## src/rtl/cpu_types_pkg.sv

```systemverilog
// Shared CPU types: machine word, jump-field width, PC increment and redirect kinds.
package cpu_types_pkg;

  localparam int ADDR_W = 26;

  typedef logic [31:0] word_t;

  localparam word_t PC_INCR = 32'd4;

  typedef enum logic [1:0] {REDIR_NONE, REDIR_BR, REDIR_J, REDIR_JR} pc_redir_t;

  function automatic word_t ctx_reset_pc(input word_t base, input word_t stride, input int ctx);
    return base + stride * word_t'(ctx);
  endfunction

endpackage

```

## src/rtl/pc_rr_arbiter.sv

```systemverilog
// Round-robin selector: finds the next live context after the current pointer, wrapping around.
module pc_rr_arbiter #(
  parameter  int NCTX = 2,
  localparam int CTXW = (NCTX > 1) ? $clog2(NCTX) : 1
) (
  input  logic [CTXW-1:0] ptr_i,
  input  logic [NCTX-1:0] live_i,
  output logic [CTXW-1:0] next_ptr_o,
  output logic            any_live_o
);

  logic found;

  // Search offsets 1..NCTX so the current context is only kept when it is the sole live one.
  always_comb begin
    next_ptr_o = ptr_i;
    found      = 1'b0;
    for (int i = 1; i <= NCTX; i++) begin
      for (int c = 0; c < NCTX; c++) begin
        if (!found && (c == (int'(ptr_i) + i) % NCTX) && live_i[c]) begin
          next_ptr_o = CTXW'(c);
          found      = 1'b1;
        end
      end
    end
  end

  assign any_live_o = |live_i;

endmodule

```

## src/rtl/pc_multictx.sv

```systemverilog
// Multi-context fetch PC with round-robin context selection, prioritised redirects and sticky halts.
// Optional jr alignment fault (halt + misalign pulse) is built when PC_ALIGN_CHK_EN is defined.
module pc_multictx
  import cpu_types_pkg::*;
#(
  parameter  int    NCTX       = 2,
  parameter  word_t RESET_PC   = 32'h0000_0000,
  parameter  word_t CTX_STRIDE = 32'h0000_1000,
  localparam int    CTXW       = (NCTX > 1) ? $clog2(NCTX) : 1
) (
  input  logic              CLK,
  input  logic              nRST,
  input  logic              pcEN,
  input  logic [NCTX-1:0]   halt,
  input  logic [CTXW-1:0]   redir_ctx,
  input  logic [31:0]       npc,
  input  logic              branchmux,
  input  logic [31:0]       immext,
  input  logic              jumpmux,
  input  logic [ADDR_W-1:0] imm26,
  input  logic              jrmux,
  input  logic [31:0]       jr_target,
  output logic [31:0]       imemaddr,
  output logic [CTXW-1:0]   fetch_ctx,
  output logic              fetch_vld,
  output logic [NCTX-1:0]   halted
`ifdef PC_ALIGN_CHK_EN
  ,
  output logic              misalign
`endif
);

  word_t           pc_q [NCTX];
  word_t           pc_d [NCTX];
  logic [NCTX-1:0] halted_q, halted_d;
  logic [CTXW-1:0] ptr_q, ptr_d, arb_next;
  logic [NCTX-1:0] redir_hit;
  logic            any_live, advance, move, bad_jr;
  pc_redir_t       redir_sel;
  word_t           redir_target;

  assign imemaddr  = pc_q[ptr_q];
  assign fetch_ctx = ptr_q;
  assign fetch_vld = ~halted_q[ptr_q];
  assign halted    = halted_q;
  assign advance   = pcEN & fetch_vld;

  always_comb begin
    redir_sel = REDIR_NONE;
    if (jrmux)          redir_sel = REDIR_JR;
    else if (jumpmux)   redir_sel = REDIR_J;
    else if (branchmux) redir_sel = REDIR_BR;

    case (redir_sel)
      REDIR_BR: redir_target = npc + (immext << 2);
      REDIR_J:  redir_target = {npc[31:28], imm26, 2'b00};
      REDIR_JR: redir_target = jr_target & ~word_t'(32'd3);
      default:  redir_target = npc;
    endcase
  end

`ifdef PC_ALIGN_CHK_EN
  assign bad_jr = (redir_sel == REDIR_JR) && (jr_target[1:0] != 2'b00);
`else
  assign bad_jr = 1'b0;
`endif

  // A redirect to a live context overrides that context's +4; a faulting jr freezes it instead.
  always_comb begin
    for (int c = 0; c < NCTX; c++) begin
      redir_hit[c] = (redir_sel != REDIR_NONE) && (redir_ctx == CTXW'(c)) && !halted_q[c];
      halted_d[c]  = halted_q[c] | halt[c] | (redir_hit[c] & bad_jr);
      pc_d[c]      = pc_q[c];
      if (redir_hit[c]) begin
        if (!bad_jr) pc_d[c] = redir_target;
      end else if (advance && (ptr_q == CTXW'(c))) begin
        pc_d[c] = pc_q[c] + PC_INCR;
      end
    end
  end

  pc_rr_arbiter #(.NCTX(NCTX)) u_arb (
    .ptr_i      (ptr_q),
    .live_i     (~halted_d),
    .next_ptr_o (arb_next),
    .any_live_o (any_live)
  );

  assign move  = advance | halted_d[ptr_q];
  assign ptr_d = (move && any_live) ? arb_next : ptr_q;

  always_ff @(posedge CLK or negedge nRST) begin
    if (!nRST) begin
      for (int c = 0; c < NCTX; c++) pc_q[c] <= ctx_reset_pc(RESET_PC, CTX_STRIDE, c);
      halted_q <= '0;
      ptr_q    <= '0;
    end else begin
      for (int c = 0; c < NCTX; c++) pc_q[c] <= pc_d[c];
      halted_q <= halted_d;
      ptr_q    <= ptr_d;
    end
  end

`ifdef PC_ALIGN_CHK_EN
  logic misalign_q;

  always_ff @(posedge CLK or negedge nRST) begin
    if (!nRST) misalign_q <= 1'b0;
    else       misalign_q <= |(redir_hit & {NCTX{bad_jr}});
  end

  assign misalign = misalign_q;
`endif

endmodule

```

## config.mk

```make
export PLATFORM = ihp-sg13g2
export DESIGN_NAME = pc_multictx
export DESIGN_NICKNAME = d
export VERILOG_FILES = /design/src/rtl/cpu_types_pkg.sv /design/src/rtl/pc_rr_arbiter.sv /design/src/rtl/pc_multictx.sv
export SDC_FILE = /design/constraint.sdc
export NUM_CORES = 1
export LEC_CHECK = 0
export BUFFER_PORTS_ARGS = -buffer_cell sg13g2_buf_2
export CAP_MARGIN = 0
export CORE_MARGIN = 17
export CORE_UTILIZATION = 50
export CTS_CLUSTER_DIAMETER = 80
export CTS_CLUSTER_SIZE = 7
export DETAILED_ROUTE_END_ITERATION = 10
export GPL_ROUTABILITY_DRIVEN = 0
export PLACE_DENSITY = 0.77
export SLEW_MARGIN = 20
export SYNTH_ARGS = -nofsm -noshare
export SYNTH_HDL_FRONTEND = slang
export SYNTH_SLANG_ARGS = --single-unit
```

## constraint.sdc

```tcl
create_clock -name CLK -period 2.2 [get_ports CLK]
set_input_delay 0.44 -clock CLK [delete_from_list [all_inputs] [get_ports CLK]]
set_output_delay 0.44 -clock CLK [all_outputs]
set_load 0.01 [all_outputs]
```

==> impl_metrics.ini, run 1 <==
[routing]
post-route-drc-count = 0
drt-initial-drc-count = 405
vias = 7359
postRouteAntennaNets = 0
wl_mm = 30.4
wl_per_cell_um = 24.9
vias_per_cell = 6.03
firstDrtPassIters = 4

[global_route]
groute.layer.metal2.usage_pct = 27.2
grt_max_degree = 17
grt.busiest_layer = Metal2
first_global_vias = 7459
antenna_found_initial = 0
grt_pass1_wl_mm = 47.5
use_metal4_pct = 0
overflow = 0
track_usage_pct = 11.2
grt_use_metal3_pct = 18.5

[synthesis]
synth_seq_area_share_pct = 26.8
yosys.area.top_type = dfrbpq_1
synth_seq_cells = 67
synthCells = 960
synth_nets = 1091
synth_ff_type = dfrbpq_1
synth.cell_area_um2 = 12300
yosysTopAreaCellShare_pct = 26.8
yosys-top-cells-area = dfrbpq_1 (27%), o21ai_1 (7.9%), nand2_1 (7.5%)
avgSynthCellArea_um2 = 12.8
yosysUniqueCellTypes = 33
yosysWarnings = 1

[layout]
fin_area_um2 = 15000
insertedDiodeCount = 0
drive_above_1_share_pct = 16.0
layout_common_cells = buf_2 (168), buf_1 (144), nand2_1 (127), o21ai_1 (107), nor2_1 (72)
synthToLayoutAreaGrowth_pct = 22.4
fin_nets = 1341
fin_util_pct = 63.6
final_common_cell = buf_2

[power_and_ir_drop]
p_leak_uw = 0.616
ir_worst_vdd_v = 0.00663
p_per_area_nw_per_um2 = 302
finalPower_uw = 4530

[timing]
period_needed_ps = 2030
drv_fanout = 1
slew_viol_final = 0
hold_viol_final = 0
tightest_slew_ps = 426
max_freq_mhz = 494
skew_ps = 7.11
timing.hold.ws_ps = 283
rsz0062_at_grt = no
tns_ps = 0
setup_viol_count_final = 0
period_share_pct = 92.1
slew_headroom_pct = 83.0

[cts]
cts_tree = built
cts_hold_buf = 0
cts_made_buffers = 17
clk_path_buf_depth = 2
clk_latency_ps = 300
cts_setup_buffers = 0
cts_resized = 0
clkTransAtPathRegs_ps = 30
numClockSinks = 67
clockRootBuffer = buf_8
htree_levels = 4

[placement]
port_buffers = 162
postPlaceCellArea_um2 = 14200
post-dp-hpwl_mm = 25.3

[run_status]
status = finished, violations left
violations = max-fanout violations

[worst_hold_path]
worst_hold_path_type = register to register

[critical_path]
required_ps = 2310
critical_path_class = register to register
path_max_fanout = 8
cp-start-kind = register
worstPathArrival_ps = 2140
end_kind = register

[floorplanning]
die_h_um = 191
tap_cells = 0
dieArea_um2 = 36300
start_util_pct = 52.0
pin_count = 167
rows = 40
core_area_um2 = 23600
die_x_um = 191

[job]
drv_cap = 0
-- final timing paths --
| kind | endpoint | slack (ps) | from | cells past startpoint |
|---|---|---|---|---|
| setup / recovery | pc_q[60] | 170 | fetch_ctx | 10 |
| hold / removal | pc_q[0] | 280 | pc_q[0] | 2 |
| setup reg to reg | pc_q[60] | 170 | fetch_ctx | 10 |
| hold reg to reg | pc_q[0] | 280 | pc_q[0] | 2 |
| max in group asynchronous | pc_q[43] | 1270 | nRST | 3 |
| min in group asynchronous | pc_q[57] | 390 | nRST | 1 |
-- synth_stat cells, types with 6 or more instances --
master,instances
nand3_1,32
and3_1,14
or2_1,18
a21oi_1,52
and2_1,17
and4_1,9
nand2_1,127
nor2_1,72
dfrbpq_1,67
xnor2_1,60
nor3_1,33
buf_1,70
a22oi_1,23
nor4_1,10
a221oi_1,26
xor2_1,43
nand2b_1,12
buf_2,6
inv_1,40
a21o_1,23
mux2_1,41
o21ai_1,107
nor2b_1,12
nand4_1,21
-- registers in the layout (all words and copies together) (netlist names) --
register   flops
fetch_ctx      1
halted         2
pc_q          64
-- final cells by class --
type / instances / area, um^2
multi-input combinational: 770 / 8080
clock inverter: 13 / 70.8
sequential: 67 / 3280
clock buffer: 17 / 749
fill: 1298 / 8580
timing repair buffer: 314 / 2610
inverter: 40 / 218
-- critical path: stages (launching register included) --
cell	delay (ps)
dfrbpq_1	190
buf_1	180
nor2b_2	90
nand4_1	210
nor4_2	200
nand4_1	250
nor3_1	190
nand3_1	150
nand3b_1	80
o21ai_1	70
nor4_1	250
-- logic make-up after synthesis --
group                     Yosys count  synth area share [%]
xor gates and xnor gates          103                  12.2
muxes                              41                  6.07
AOI/OAI and AO/OA                 231                  19.3
buffers and inverters             123                  7.34
DFF                                67                  26.8
and+or+nand+nor                   395                  28.4
-- report_power, final --
part,internal (uW),switching [uW]
sequential,1850,117
combinational,488,533
clock,1100,437
total,3450,1090
-- stage by stage --
step / setup slack [ps] / instances
final: 174 / 1221
after global routing: 3.35 / 1221
after CTS: 206 / 1221
after detailed placement: -8.50 / 1191
after global placement: -0.641 / 1191
after floorplan: 83.4 / 960
-- layer usage --
layer	vias to the layer above	routed length, um	part of all wire [%]
Metal1	3897	-	-
Metal2	3254	15400	51
Metal3	208	13800	45
Metal5	-	0	0
Metal4	0	1200	3.9
Note: power is estimated with default switching activity, not from simulation.
==> inputs of run 2 (changes only) <==
==> constraint.sdc (replaced) <==
create_clock -name CLK -period 2.2 [get_ports CLK]
set_input_delay 0.22 -clock CLK [delete_from_list [all_inputs] [get_ports CLK]]
set_output_delay 0.22 -clock CLK [all_outputs]
set_load 0.01 [all_outputs]
==> run 2 against run 1 <==
Effect of this change: the run still ends with max-fanout violations unresolved; utilization shrank 2.2 points; combinational power shrank 4%; total power shrank 0.99%; via count shrank 2.2%; sequential cell count is the same; clock power is essentially flat; critical endpoint is now pc_q[63].
==> impl_metrics.ini, run 2 (synthesis results as in run 1) <==
[run_status]
status = finished, violations left
violations = max-fanout violations

[power_and_ir_drop]
p_leak_uw = 0.636
power_frac_comb_pct = 21.9
p_seq_share_pct = 44.0
p_per_area_nw_per_um2 = 310
power_frac_clock_pct = 34.2
p_sw_uw = 1070
cellInternalPower_uw = 3420
ir_worst_vdd_v = 0.00493
sw_frac_of_total_pct = 23.8

[timing]
slew_headroom_pct = 74.0
setup_viol_count_final = 0
hold_viol_final = 0
period_needed_ps = 2040
slew_viol_final = 0
skew_ps = 5.38
tns_ps = 0
tightest_slew_ps = 651
setup_slack_ps = 157
drv_fanout = 1
max_freq_mhz = 489
period_share_pct = 92.9
timing.hold.ws_ps = 133

[placement]
pre_cts_slack_ps = 74.1
postPlaceCellArea_um2 = 13700
port_buffers = 162
post-dp-hpwl_mm = 24.8

[worst_hold_path]
whs_path_depth = 2
hold_start = halt[1]
worst_hold_path_type = input pin to register
min_to = halted[1]

[global_route]
antenna_found_initial = 0
grt_pass1_wl_mm = 45.7
track_usage_pct = 10.9
overflow = 0
grt_max_degree = 17
first_global_vias = 7170

[routing]
wl_mm = 29.9
post-route-drc-count = 0
wl_per_cell_um = 26.0
drt-initial-drc-count = 350
firstDrtPassIters = 5
vias = 7195
postRouteAntennaNets = 0
vias_per_cell = 6.23

[floorplanning]
rows = 40
core_area_um2 = 23600
dieArea_um2 = 36300
pin_count = 167
die_x_um = 191
tap_cells = 0
die_h_um = 191
start_util_pct = 52.0

[cts]
numClockSinks = 67
cts_hold_buf = 0
cts_tree = built
cts_resized = 0
clk_latency_ps = 290
clk_path_buf_depth = 2
htree_levels = 4
clockRootBuffer = buf_8
cts_setup_buffers = 0
clkTransAtPathRegs_ps = 30
cts_made_buffers = 17

[layout]
drive_above_1_share_pct = 16.4
nFillCells = 1352
fin_nets = 1274
final_common_cell = buf_2
layout_common_cells = buf_2 (164), nand2_1 (127), o21ai_1 (107), buf_1 (83), nor2_1 (72)
fin_util_pct = 61.4
insertedDiodeCount = 0
largest_register = pc_q
synthToLayoutAreaGrowth_pct = 18.2
fin_area_um2 = 14500
largest_reg_flops = 64

[critical_path]
end_kind = register
reg2reg_from = pc_q[34]
reg2reg_depth = 11
path_max_fanout = 3
worstPathArrival_ps = 2190
required_ps = 2350
critical_path_class = register to register
rrSetupSlack_ps = 160
rr_endpoint = pc_q[63]
cp-start-kind = register

[job]
drv_cap = 0
==> run 2: cell count changes in the layout (fill, tap and decap cells not counted), sizes merged <==
cell / change
buf: -67
==> run 2: power groups by stage <==
stage | Combinational [uW] | Sequential, uW | Clock, uW
after floorplan | 655 | 1940 | 0
after global placement | 962 | 1980 | 0
after detailed placement | 977 | 1980 | 0
after CTS | 984 | 1970 | 1550
after global routing | 1080 | 1990 | 1600
final | 982 | 1970 | 1530
==> run 2: layer usage <==
metal / vias up / global-route usage (%) / wire length, um / part of all wire (%)
Metal3: 188 / 18.1 / 13900 / 46
Metal5: - / 0 / 9 / 0.030
Metal1: 3755 / - / - / -
Metal2: 3250 / 26.1 / 14900 / 50
Metal4: 2 / 0.0981 / 1080 / 3.6
==> run 2: worst max path at each step <==
stage / from / end / slack, ps / cells past startpoint
floorplan: immext[11] / pc_q[31] / 300 / 13
global placement: npc[11] / pc_q[62] / 140 / 12
detailed placement: npc[16] / pc_q[57] / 70 / 11
CTS: pc_q[34] / pc_q[63] / 130 / 10
global route: pc_q[34] / pc_q[63] / -30 / 11
finish: pc_q[34] / pc_q[63] / 160 / 11
==> run 2: area by class of cell <==
cell class / count / area, um^2 / area share (%)
multi-input combinational: 770 / 8080 / 55.8
clock inverter: 13 / 70.8 / 0.488
timing repair buffer: 247 / 2090 / 14.4
inverter: 40 / 218 / 1.50
clock buffer: 17 / 749 / 5.17
sequential: 67 / 3280 / 22.6
==> run 2: through the flow <==
step / instances / total power [uW]
finish: 1154 / 4490
global route: 1154 / 4680
CTS: 1153 / 4500
detailed placement: 1123 / 2960
global placement: 1123 / 2940
floorplan: 960 / 2600
==> run 2: worst max-delay path, cell delays in order, from the launching register on <==
cell and delay [ps]:
dfrbpq_1 200, nor2b_1 200, nand4_1 130, buf_2 130
nor4_2 210, nand4_1 250, nor3_1 310, nand3_1 150
xor2_1 120, nand2_1 70, o21ai_1 60, a221oi_1 90
